$ cat config.mk
export PLATFORM = asap7
export DESIGN_NAME = fetch_unit
export DESIGN_NICKNAME = d
export VERILOG_FILES = /design/src/rtl/fetch_unit_pkg.sv /design/src/rtl/fetch_unit_branch_lut.sv /design/src/rtl/fetch_unit.sv
export SDC_FILE = /design/constraint.sdc
export NUM_CORES = 1
export LEC_CHECK = 0
export ABC_AREA = 1
export ABC_CLOCK_PERIOD_IN_PS = 270
export BUFFER_PORTS_ARGS = -buffer_cell BUFx3_ASAP7_75t_R
export CAP_MARGIN = 20
export CORE_MARGIN = 0.5
export CORE_UTILIZATION = 59
export CORNER = BC
export CTS_BUF_LIST = BUFx8_ASAP7_75t_R
export DETAILED_ROUTE_END_ITERATION = 16
export PLACE_DENSITY = 0.93
export SETUP_SLACK_MARGIN = 2.0
export SLEW_MARGIN = 0
export SYNTH_ARGS = -nofsm -noshare
export SYNTH_HDL_FRONTEND = slang
export SYNTH_SLANG_ARGS = --single-unit
$ cat constraint.sdc
# times in ps, capacitances in fF
create_clock -name Clk -period 270 [get_ports Clk]
set_input_delay 27 -clock Clk [delete_from_list [all_inputs] [get_ports Clk]]
set_output_delay 27 -clock Clk [all_outputs]
set_load 5 [all_outputs]
$ cat src/rtl/fetch_unit_pkg.sv
// Shared definitions for the instruction fetch unit: state encoding,
// default widths and the branch lookup-table contents.
package fetch_unit_pkg;

    localparam int unsigned PC_W_DEFAULT = 10;
    localparam int unsigned LUT_IDX_W    = 5;
    localparam int unsigned LUT_DEPTH    = 32;
    localparam int unsigned LUT_STRIDE   = 25;
    localparam int unsigned CNT_W        = 16;

    typedef enum logic [1:0] {
        IDLE,
        RUN,
        HALT
    } fetch_state_t;

    // Absolute-branch target stored at a given table slot.
    function automatic int unsigned lut_value(input int unsigned idx);
        return idx * LUT_STRIDE;
    endfunction

endpackage

$ cat src/rtl/fetch_unit_branch_lut.sv
// Combinational 32-entry absolute-branch target table, indexed by the
// low five bits of the branch operand.
module branch_lut
    import fetch_unit_pkg::*;
#(
    parameter int unsigned PC_W = PC_W_DEFAULT
) (
    input  logic [LUT_IDX_W-1:0] idx,
    output logic [PC_W-1:0]      target
);

    logic [PC_W-1:0] table_q [LUT_DEPTH];

    always_comb begin
        for (int unsigned i = 0; i < LUT_DEPTH; i++) begin
            table_q[i] = PC_W'(lut_value(i));
        end
    end

    assign target = table_q[idx];

endmodule

$ cat src/rtl/fetch_unit.sv
// Program counter sequencer: IDLE/RUN/HALT control, branch resolution and
// RUN-cycle counting. Define FETCH_TARGET_LUT_EN to source absolute branch
// targets from the branch_lut table instead of PCTarg.
module fetch_unit
    import fetch_unit_pkg::*;
#(
    parameter int unsigned     PC_W       = PC_W_DEFAULT,
    parameter logic [PC_W-1:0] START_ADDR = '0
) (
    input  logic             Clk,
    input  logic             Reset,
    input  logic             Start,
    input  logic             BranchAbs,
    input  logic             BranchRel,
    input  logic             Taken,
    input  logic             Ack,
    input  logic [PC_W-1:0]  PCTarg,
    output logic [PC_W-1:0]  ProgCtr,
    output logic             Running,
    output logic             Done,
    output logic [CNT_W-1:0] CycleCnt
);

    fetch_state_t     state, state_nxt;
    logic [PC_W-1:0]  pc_nxt;
    logic [CNT_W-1:0] cnt_nxt;
    logic [PC_W-1:0]  abs_target;

`ifdef FETCH_TARGET_LUT_EN
    branch_lut #(
        .PC_W (PC_W)
    ) u_branch_lut (
        .idx    (PCTarg[LUT_IDX_W-1:0]),
        .target (abs_target)
    );
`else
    assign abs_target = PCTarg;
`endif

    always_comb begin
        state_nxt = state;
        pc_nxt    = ProgCtr;
        cnt_nxt   = CycleCnt;
        case (state)
            IDLE: begin
                pc_nxt = START_ADDR;
                if (Start) begin
                    state_nxt = RUN;
                    cnt_nxt   = '0;
                end
            end
            RUN: begin
                if (CycleCnt != '1) begin
                    cnt_nxt = CycleCnt + CNT_W'(1);
                end
                // STOP outranks any branch decoded in the same cycle
                if (Ack) begin
                    state_nxt = HALT;
                end else if (BranchAbs && Taken) begin
                    pc_nxt = abs_target;
                end else if (BranchRel && Taken) begin
                    pc_nxt = ProgCtr + PCTarg;
                end else begin
                    pc_nxt = ProgCtr + PC_W'(1);
                end
            end
            HALT: begin
                if (!Start) begin
                    state_nxt = IDLE;
                    pc_nxt    = START_ADDR;
                end
            end
            default: begin
                state_nxt = IDLE;
                pc_nxt    = START_ADDR;
            end
        endcase
    end

    always_ff @(posedge Clk or negedge Reset) begin
        if (!Reset) begin
            state    <= IDLE;
            ProgCtr  <= START_ADDR;
            CycleCnt <= '0;
            Running  <= 1'b0;
            Done     <= 1'b0;
        end else begin
            state    <= state_nxt;
            ProgCtr  <= pc_nxt;
            CycleCnt <= cnt_nxt;
            Running  <= (state_nxt == RUN);
            Done     <= (state_nxt == HALT);
        end
    end

endmodule

[After elaboration in Yosys (flattened, before gate mapping)]
Index checks and enable logic that the tools add are counted.
Operators by class
  add/subtract/negate cells: 3
  multiplexer cells: 12
  reductions and logical operators: 6
  equal/unequal tests: 9
Operator list (number)
  $mux W10: 4
  $mux W16: 2
  $pmux W16 S2: 1
  $pmux W10 S2: 1
  $add A16 B1 Y16 const B: 1
  $ne A16 B16 Y1 const B: 1
  $add A10 B1 Y10 const B: 1
  $add A10 B10 Y10: 1
  $ne A2 B2 Y1 const B: 4
  $mux W2: 3
  $pmux W2 S3: 1
  $eq A2 B1 Y1 const B: 2
  $eq A2 B2 Y1 const B: 2
  $reduce_and A3 Y1: 1
  $logic_and A1 B1 Y1: 2
  $logic_not A2 Y1: 1
  $reduce_and A2 Y1: 1
  $reduce_bool A2 Y1: 1
Storage, ports and cells
  logic and storage cells: 35
  input port bits: 17
  register bits: 30
  output and inout port bits: 28

[Depth between registers and ports, before layout]
Gate-level depths: netlist (run 1).
  depth in word-level cells: 5
  mapped depth: 12
  depth with buffers taken out: 12

[Worst setup path before layout (run 1)]
No wires, ideal clock.
  path kind: register -> register
  from: reg ProgCtr[0]
  to: reg ProgCtr[6]
  library setup time: 15.0 ps
  cell stages (with the launch flop): 12
  arrival time: 209.4 ps
  path slack: 45.6 ps
  required time: 255.0 ps
  buffers on the path: 0
  period minus slack after synthesis: 224.4 ps
  path through: DFFASRHQNx1 > INVx1 > OAI21x1 > FAx1 > INVx1 > NOR3x1 > OAI21x1 > NOR2x1 > NOR2x1 > NAND2x1 > AOI21x1 > OAI21x1
Between the ends
  cells in the longest elaborated chain, start to end: 5
  elaborated cells between the ends (all ways): 6
  classes of those cells: 2 x add/sub; 4 x mux
RTL lines
  from (decl): line fetch_unit.sv:18  | output logic [PC_W-1:0] ProgCtr,
  from (signal assigned): line fetch_unit.sv:89  | ProgCtr <= pc_nxt;
  $add A10 B1 Y10 / $add A10 B10 Y10 (equally long branches): line fetch_unit.sv:64, fetch_unit.sv:62
  $mux W10 *: line fetch_unit.sv:61  | end else if (BranchRel && Taken) begin
  $mux W10 *: line fetch_unit.sv:59  | end else if (BranchAbs && Taken) begin
  $mux W10 *: line fetch_unit.sv:57  | if (Ack) begin
  $pmux W10 S2 *: line fetch_unit.sv:44  | case (state)
Every way passes the cells marked *; elsewhere a longest branch is shown, timed or not. The select of a mux whose other input is x is not followed.
A chain may end at the register's enable or synchronous reset.

[Worst setup path in the final report (run 1)]
  from: reg CycleCnt[3]
  to: reg CycleCnt[0]
Between the ends
  cells in the longest elaborated chain, start to end: 3
RTL lines
  from (decl): line fetch_unit.sv:21  | output logic [CNT_W-1:0] CycleCnt
  from (signal assigned): line fetch_unit.sv:90  | CycleCnt <= cnt_nxt;
  $ne A16 B16 Y1: line fetch_unit.sv:53  | if (CycleCnt != '1) begin
  $ne A2 B2 Y1 (no source line)
  $reduce_and A3 Y1 (no source line)
No other way between the ends.

==> results of run 1 <==
==> power groups by stage <==
stage | Clock (uW) | Combinational (uW) | Sequential, uW
2_1_floorplan | 0 | 393 | 163
3_3_place_gp | 0 | 429 | 167
3_5_place_dp | 0 | 433 | 168
4_1_cts | 107 | 436 | 165
5_1_grt | 109 | 453 | 167
6_report | 106 | 437 | 165
==> cell usage after synthesis (all sizes together) <==
library cell   n
AOI21         18
INV           62
DFFASRHQN     28
TIEHI          1
AO22           1
NAND2         49
XOR2           8
NAND3         16
BUF           10
AND2           8
NOR2          26
OAI22          2
MAJ            1
OAI21         31
OA21           6
OR4            4
AOI211         1
AO21          17
FA             1
OR3            1
AND3           7
AO32           3
NOR3           9
==> what timing repair did <==
item | CTS | global route
hold buffers | 1 | 0
hold endpoints to repair | 17 | 0
gates resized for setup | 0 | 0
setup endpoints to repair | 0 | 0
==> stage by stage <==
step	setup slack, ps	total power (uW)	area, um^2
3_3_place_gp	36.0	595	44.0
6_report	22.5	707	44.7
2_1_floorplan	45.6	556	39.3
5_1_grt	14.0	729	44.7
3_5_place_dp	29.8	601	44.0
4_1_cts	24.5	708	44.7
==> flip-flops by register name (all words and copies together) (netlist names) <==
register,flops
CycleCnt,16
ProgCtr,10
Done,1
state,1
==> how the worst min path moves through the flow <==
stage,startpoint,endpoint,cells past startpoint
2_1_floorplan,Reset,CycleCnt[0]$_DFFE_PN0P_,0
6_report,Reset,CycleCnt[9]$_DFFE_PN0P_,2
3_3_place_gp,Reset,CycleCnt[9]$_DFFE_PN0P_,1
4_1_cts,PCTarg[9],ProgCtr[9]$_DFFE_PN0P_,3
3_5_place_dp,Reset,CycleCnt[9]$_DFFE_PN0P_,1
5_1_grt,PCTarg[9],ProgCtr[9]$_DFFE_PN0P_,3
==> cells by family after synthesis <==
family                   count (synthesis)
AND/OR/NAND/NOR                        120
adder cells (fa/ha/maj)                  2
AO/OA/AOI/OAI                           79
buffers and inverters                   72
XOR/XNOR                                 8
other                                    1
flip-flops                              28
==> area by class of cell <==
class / count / area [um^2]
Sequential cell: 28 / 10.6
Clock buffer: 3 / 0.525
Tap cell: 58 / 1.69
Timing Repair Buffer: 49 / 4.27
Multi-Input combinational cell: 209 / 23.4
Fill cell: 309 / 17.9
Inverter: 62 / 2.89
Clock inverter: 1 / 0.0729
Tie cell: 28 / 1.22
==> per-layer routing <==
metal | up-vias | global-route usage, % | wire [um]
M1 | 1095 | - | -
M2 | 1539 | 28.4 | 260
M3 | 176 | 23.6 | 370
M4 | 33 | 1.46 | 68
M5 | 0 | 1.80 | 16
M6 | 0 | 0 | 0
M7 | - | 0 | 0
==> reports/summary.txt, run 1 <==
final setup fails - 0
WS Path Type - reg -> reg
worst path cell trace - NOR2x1 > NAND2x1 > NOR2x2 > NAND3x2 > NOR3x1 > NAND3x1 > OAI21x1 > NAND2x2 > OAI21x1
Required @ worst endpoint - 302 ps
outcome - completed
Worst Hold Class - in -> async
P_leak - 0.0241 uW
Yosys warnings - 1
Slew Limit Fails - 0
Hold Vio Cnt, Final - 0
CP startpoint - CycleCnt[3]$_DFFE_PN0P_
Crit. End Element - flip-flop
reg2reg start - CycleCnt[3]$_DFFE_PN0P_
critical path buffer and inverter count - 0
adder-cell share of the synthesized area - 0.880%
Gate power share - 61.7%
worst reg2reg path depth - 9
fmax - 4040 MHz
H-tree Lvls - 1
worst hold margin - 6.48 ps
setup TNS - 0 ps
DRT iter0 DRCs - 22
unrepaired setup endpoints after global routing - false
post-CTS repair timing setup buffer count - 0
vias in the first global route - 2,625
Root Buffer - BUFx8
compound-gate portion of the synthesized area - 23.0%
Core Box Area - 62.6 um^2
gr ovfl total - 0
ranking of synthesized cells by area - DFFASRHQNx1 28%, NAND2x1 11%, OAI21x1 9.5%, INVx1 6.4%, NAND3x1 6.3%
post-synthesis sequential area ratio - 27.8%
most common cell after layout, fill and taps aside - INVx1
max-cap viol count - 0
Sink Count - 28
most frequent CP cell - OAI21x1
final core utilization - 71.4%
Switching Fraction - 51.8%
VDD IR-drop max - 4890 uV
DR WL/cell - 1.63 um
Worst setup endpoint - CycleCnt[0]$_DFFE_PN0P_
Clock Path Buffers - 2
commonest non-fill, non-tap cells in the layout - 56 x INVx1, 48 x BUFx3, 46 x NAND2x1, 31 x OAI21x1
io pins - 45
first-pass GRT wire length - 1170 um
clock-pin slew on the worst setup and hold paths - 16 ps
Worst Tran Pin Value - 96.9 ps
Yosys top cell area share - 27.8%
post-synthesis cell type count - 34
share of layout cells above drive strength 1 - 23.7%
drt pass-1 iters - 4
clock latency on the worst-skew pair - 36 ps
number of port buffers - 44
critical path fanouts, max - 9
Clk pwr share - 15.0%
r2r setup slk - 22 ps
Die W - 9.04 um
Via density - 6.49
Non-Filler Instances - 438
Cell Int Power - 341 uW
Num CTS Buffers - 3
gate count of the mapped netlist - 310
RR Endpoint - CycleCnt[0]$_DFFE_PN0P_
max incr delay on CP - 57 ps
post-synthesis cell area - 38.1 um^2
# DRC - 0
dpl cells - 433
number of nets in the final layout - 399
All-Layer GR Usage - 11.4%
Seq cells post-synth - 28
Arrival @ worst endpoint - 279 ps
Mapped Avg Cell Area - 0.123 um^2
P per Cell Area - 15,800 nW/um^2
area share of xor/xnor cells in the synthesized design - 3.40%
largest family of logic cells by synthesized area - simple AND/OR/NAND/NOR gates
n_diodes - 0
DR vias - 2,843
Final GP Congestion - 0.556
chip height - 9.04 um
Initial Util - 60.9%
num rows - 29
post-detail-place hpwl - 551 um
CTS tree - done
clk_skew - 1.95 ps
post-layout min period - 248 ps
largest area contributor in the netlist - DFFASRHQNx1
WP depth - 9
NetSw - 367 uW
antenna viol nets, final - 0
largest net degree at the start of global routing - 29
Syn-to-layout area delta - 17.2%
sequential power share - 23.3%
critical-path cell with the highest stage delay - DFFASRHQNx1
post-synthesis simple-gate area fraction - 34.1%
crit start category - flip-flop
CP delay by family, top - simple AND/OR/NAND/NOR gates
Max-Slew Margin vs Limit - 69.7%
die area - 81.7 um^2
final period utilization - 91.7%
final wirelength - 715 um
Power figures use the tool's default switching activity.
==> run 2: changes to the inputs <==
--- a/config.mk
+++ b/config.mk
@@ -10,11 +10,10 @@
 export BUFFER_PORTS_ARGS = -buffer_cell BUFx3_ASAP7_75t_R
 export CAP_MARGIN = 20
 export CORE_MARGIN = 0.5
-export CORE_UTILIZATION = 59
+export CORE_UTILIZATION = 58
 export CORNER = BC
-export CTS_BUF_LIST = BUFx8_ASAP7_75t_R
 export DETAILED_ROUTE_END_ITERATION = 16
-export PLACE_DENSITY = 0.93
+export PLACE_DENSITY = 0.92
 export SETUP_SLACK_MARGIN = 2.0
 export SLEW_MARGIN = 0
 export SYNTH_ARGS = -nofsm -noshare
==> run 2 against run 1 <==
- final area about the same
- via count rose by 0.35%
- maximum frequency up 0.18%
- non-clock buffer count up 4
- clock-buffer cell count unchanged
- largest cell class unchanged
- critical path type unchanged
- final cell count is 0.91% higher
- critical path depth stayed put
- core utilization fell by 0.50 points
==> reports/summary.txt, run 2 (synthesized netlist as in run 1, its figures left out) <==
outcome - completed
Num CTS Buffers - 3
post-layout instance area - 44.7 um^2
number of flip-flops in the largest register - 16
CP delay by family, top - simple AND/OR/NAND/NOR gates
VDD IR-drop max - 4820 uV
critical path buffer and inverter count - 1
RR Endpoint - CycleCnt[11]$_DFFE_PN0P_
dpl cells - 433
largest net degree at the start of global routing - 27
DR vias - 2,853
Core Box Area - 63.0 um^2
max-cap viol count - 0
vias in the first global route - 2,767
DRT iter0 DRCs - 49
P per Cell Area - 15,000 nW/um^2
critical-path cell with the highest stage delay - DFFASRHQNx1
unrepaired setup endpoints after global routing - false
reg2reg start - CycleCnt[2]$_DFFE_PN0P_
first-pass GRT wire length - 1200 um
drt pass-1 iters - 4
P_leak - 0.0239 uW
Max-Slew Margin vs Limit - 69.5%
WS Path Type - reg -> reg
Crit. End Element - flip-flop
final setup fails - 0
critical path fanouts, max - 9
num rows - 29
Via density - 6.45
worst reg2reg path depth - 9
Slew Limit Fails - 0
Syn-to-layout area delta - 17.1%
number of port buffers - 44
crit start category - flip-flop
most common cell after layout, fill and taps aside - INVx1
Required @ worst endpoint - 300 ps
io pins - 45
Resized cells post-CTS - 0
share of layout cells above drive strength 1 - 24.5%
Fill cells - 307
WP depth - 9
worst path cell trace - INVx8 > NAND2x2 > NOR2x2 > NAND3x2 > NOR3x1 > NAND3x1 > OAI21x1 > NAND2x2 > OAI21x1
gr ovfl total - 0
Arrival @ worst endpoint - 277 ps
Worst Hold Class - in -> async
post-CTS repair timing setup buffer count - 0
final wirelength - 708 um
final period utilization - 91.5%
Biggest register - CycleCnt
All-Layer GR Usage - 11.6%
n_diodes - 0
Hold Vio Cnt, Final - 0
DR WL/cell - 1.60 um
commonest non-fill, non-tap cells in the layout - 56 x INVx1, 48 x BUFx3, 46 x NAND2x1, 31 x OAI21x1
die area - 82.9 um^2
post-detail-place hpwl - 572 um
r2r setup slk - 23 ps
setup TNS - 0 ps
Placed Instance Area - 44.0 um^2
clock latency on the worst-skew pair - 40 ps
Worst Tran Pin Value - 97.7 ps
number of nets in the final layout - 403
Non-Filler Instances - 442
clock-pin slew on the worst setup and hold paths - 38 ps
Largest regs - CycleCnt: 16 flops, ProgCtr: 10 flops
CTS tree - done
Root Buffer - BUFx2
Clock Path Buffers - 2
Die W - 9.11 um
clk_skew - 4.39 ps
fmax - 4050 MHz
H-tree Lvls - 1
worst hold margin - 6.78 ps
Sink Count - 28
cts-stage hold buffer count - 5
max incr delay on CP - 67 ps
# DRC - 0
Initial Util - 60.5%
post-layout min period - 247 ps
antenna viol nets, final - 0
chip height - 9.11 um
Final GP Congestion - 0.569
-- run 2: cell count changes in the layout (fill, tap and decap cells not counted) --
cell,change
BUFx2,+7
BUFx8,-3
-- run 2: where the power goes --
group | internal, uW | leakage, uW | switching, uW | total (uW)
Combinational | 153 | 0.0209 | 285 | 438
Clock | 17.7 | 0.000179 | 51.4 | 69.1
Sequential | 135 | 0.00285 | 28.8 | 164
-- run 2: metrics by stage --
step	worst slack, ps	power [uW]	utilization (%)
2_1_floorplan	45.6	556	-
3_3_place_gp	36.2	595	69.8
3_5_place_dp	23.6	603	69.8
4_1_cts	23.4	670	70.9
5_1_grt	14.7	694	70.9
6_report	22.9	671	70.9
-- run 2: area by class of cell --
cell class	instances	area (um^2)	share of cell area, %
clock buffer	3	0.219	0.490
clock inverter	1	0.0729	0.163
inverter	62	2.89	6.46
multi-input combinational	209	23.4	52.4
sequential	28	10.6	23.8
tap	58	1.69	3.79
tie	28	1.22	2.74
timing repair buffer	53	4.56	10.2
-- run 2: routing by layer --
| metal | track usage [%] | vias up | wire [um] |
|---|---|---|---|
| M7 | 0 | - | 0 |
| M6 | 0 | 0 | 0 |
| M5 | 2.47 | 0 | 22 |
| M4 | 1.80 | 32 | 58 |
| M3 | 24.1 | 170 | 361 |
| M2 | 27.8 | 1549 | 265 |
| M1 | - | 1102 | - |
-- run 2: worst max-delay path by stage --
| stage | from | end | slack [ps] |
|---|---|---|---|
| floorplan | ProgCtr[0]$_DFFE_PN0P_ | ProgCtr[6]$_DFFE_PN0P_ | 46 |
| global route | CycleCnt[3]$_DFFE_PN0P_ | CycleCnt[11]$_DFFE_PN0P_ | 15 |
| finish | CycleCnt[2]$_DFFE_PN0P_ | CycleCnt[11]$_DFFE_PN0P_ | 23 |
| global placement | CycleCnt[3]$_DFFE_PN0P_ | CycleCnt[12]$_DFFE_PN0P_ | 36 |
| detailed placement | CycleCnt[3]$_DFFE_PN0P_ | CycleCnt[10]$_DFFE_PN0P_ | 24 |
| CTS | CycleCnt[3]$_DFFE_PN0P_ | CycleCnt[10]$_DFFE_PN0P_ | 23 |
-- run 2: worst reg2reg max path: stages, from the launching register on --
cell and delay [ps]:
DFFASRHQNx1 67, INVx8 13, NAND2x2 11, NOR2x2 13
NAND3x2 13, NOR3x1 17, NAND3x1 14, OAI21x1 46
NAND2x2 27, OAI21x1 15
==> run 3: changes to the inputs <==
--- a/config.mk
+++ b/config.mk
@@ -6,7 +6,7 @@
 export NUM_CORES = 1
 export LEC_CHECK = 0
 export ABC_AREA = 1
-export ABC_CLOCK_PERIOD_IN_PS = 270
+export ABC_CLOCK_PERIOD_IN_PS = 250
 export BUFFER_PORTS_ARGS = -buffer_cell BUFx3_ASAP7_75t_R
 export CAP_MARGIN = 20
 export CORE_MARGIN = 0.5
==> constraint.sdc (replaced) <==
# times in ps, capacitances in fF
create_clock -name Clk -period 250 [get_ports Clk]
set_input_delay 25 -clock Clk [delete_from_list [all_inputs] [get_ports Clk]]
set_output_delay 25 -clock Clk [all_outputs]
set_load 5 [all_outputs]
==> run 3 against run 2 <==
- final area stayed put
- flip-flop and latch count is the same
- hold slack got worse by 6.5 ps
- register-to-register slack lost 12 ps
- global-route usage fell by 0.43 points
- setup slack worse by 12 ps
- clock-buffer cell count unchanged
- critical path type unchanged
- critical endpoint is now CycleCnt[5]$_DFFE_PN0P_
==> reports/summary.txt, run 3 (synthesized netlist as in run 1, its figures left out) <==
outcome - completed
worst reg2reg path depth - 10
H-tree Lvls - 1
Num CTS Buffers - 3
max-cap viol count - 0
io pins - 45
num rows - 29
Slew Limit Fails - 0
number of port buffers - 44
largest net degree at the start of global routing - 18
setup TNS - 0 ps
DRT iter0 DRCs - 24
post-layout min period - 239 ps
critical path fanouts, max - 7
RR Endpoint - CycleCnt[5]$_DFFE_PN0P_
Via density - 6.44
final wirelength - 699 um
post-CTS repair timing setup buffer count - 0
critical-path cell with the highest stage delay - DFFASRHQNx1
Worst Hold Class - in -> async
n_diodes - 0
final core utilization - 70.9%
final period utilization - 95.4%
Worst Tran Pin Value - 68.6 ps
commonest non-fill, non-tap cells in the layout - 56 x INVx1, 48 x BUFx3, 46 x NAND2x1, 31 x OAI21x1
Biggest register - CycleCnt
drt pass-1 iters - 3
DR WL/cell - 1.58 um
P per Cell Area - 16,300 nW/um^2
Crit. End Element - flip-flop
r2r setup slk - 11 ps
Clock Path Buffers - 2
P_leak - 0.0239 uW
Die W - 9.11 um
Required @ worst endpoint - 286 ps
worst path cell trace - NOR2x2 > NAND2x2 > NOR2x2 > NAND3x2 > NOR3x1 > NAND3x1 > OAI21x1 > BUFx3 > NAND3x1 > NAND2x1
clock-pin slew on the worst setup and hold paths - 37 ps
Core Box Area - 63.0 um^2
Arrival @ worst endpoint - 275 ps
Final GP Congestion - 0.566
number of flip-flops in the largest register - 16
CTS tree - done
clk_skew - 4.93 ps
chip height - 9.11 um
Sink Count - 28
share of layout cells above drive strength 1 - 24.5%
final setup fails - 0
DR vias - 2,846
Hold Vio Cnt, Final - 0
Root Buffer - BUFx2
crit start category - flip-flop
Max-Slew Margin vs Limit - 78.6%
gr ovfl total - 0
number of nets in the final layout - 403
post-detail-place hpwl - 560 um
clock latency on the worst-skew pair - 40 ps
die area - 82.9 um^2
Pwr Total - 727 uW
first-pass GRT wire length - 1170 um
Initial Util - 60.5%
# DRC - 0
max incr delay on CP - 67 ps
Syn-to-layout area delta - 17.1%
Largest regs - CycleCnt: 16 flops, ProgCtr: 10 flops
WS Path Type - reg -> reg
fmax - 4190 MHz
VDD IR-drop max - 5040 uV
antenna viol nets, final - 0
most common cell after layout, fill and taps aside - INVx1
worst hold margin - 0.310 ps
unrepaired setup endpoints after global routing - false
All-Layer GR Usage - 11.2%
vias in the first global route - 2,713
reg2reg start - CycleCnt[1]$_DFFE_PN0P_
[run 3: cell counts in the layout (fill, tap and decap cells not counted)]
No cell type changed its count.
[run 3: worst max-delay path by stage]
stage,from,endpoint,slack (ps)
final,CycleCnt[1]$_DFFE_PN0P_,CycleCnt[5]$_DFFE_PN0P_,11
after global routing,CycleCnt[1]$_DFFE_PN0P_,CycleCnt[5]$_DFFE_PN0P_,5
after CTS,CycleCnt[1]$_DFFE_PN0P_,CycleCnt[5]$_DFFE_PN0P_,14
after detailed placement,CycleCnt[1]$_DFFE_PN0P_,CycleCnt[5]$_DFFE_PN0P_,18
after global placement,Taken,ProgCtr[6]$_DFFE_PN0P_,23
after floorplan,ProgCtr[0]$_DFFE_PN0P_,ProgCtr[6]$_DFFE_PN0P_,26
[run 3: worst max-delay path, delay by kind of cell (launching register included)]
| kind | cells | cell delay [ps] |
|---|---|---|
| AOI/OAI and AO/OA | 1 | 18 |
| buffers and inverters | 1 | 28 |
| DFF | 1 | 67 |
| and+or+nand+nor | 8 | 119 |
[run 3: per-stage QoR]
stage	instances	setup slack [ps]	cell area, um^2
after floorplan	337	25.6	39.3
after global placement	433	23.0	44.0
after detailed placement	433	18.4	44.0
after CTS	442	13.8	44.7
after global routing	442	5.35	44.7
final	442	11.4	44.7
[run 3: area by class of cell]
cell class	instances	area, um^2
multi-input combinational	209	23.4
fill	324	18.3
sequential	28	10.6
inverter	62	2.89
timing repair buffer	53	4.56
tie	28	1.22
clock buffer	3	0.219
clock inverter	1	0.0729
tap	58	1.69
[run 3: power breakdown]
| group | total (uW) | switching, uW | internal [uW] |
|---|---|---|---|
| registers | 181 | 35.7 | 146 |
| logic | 473 | 306 | 167 |
| clock network | 72.5 | 53.4 | 19.1 |
| total | 727 | 395 | 332 |
[run 3: timing repair]
action                                  CTS  global route
endpoints found under the setup margin    0             0
hold buffers                              5             0
endpoints found under the hold margin    30             0
resized for setup                         0             0
[run 3: layer usage]
layer	vias to the layer above	routed length (um)	global-route usage [%]
M1	1103	-	-
M2	1528	261	27.1
M3	184	353	23.3
M4	31	64	1.54
M5	0	19	2.09
M6	0	0	0
M7	-	0	0
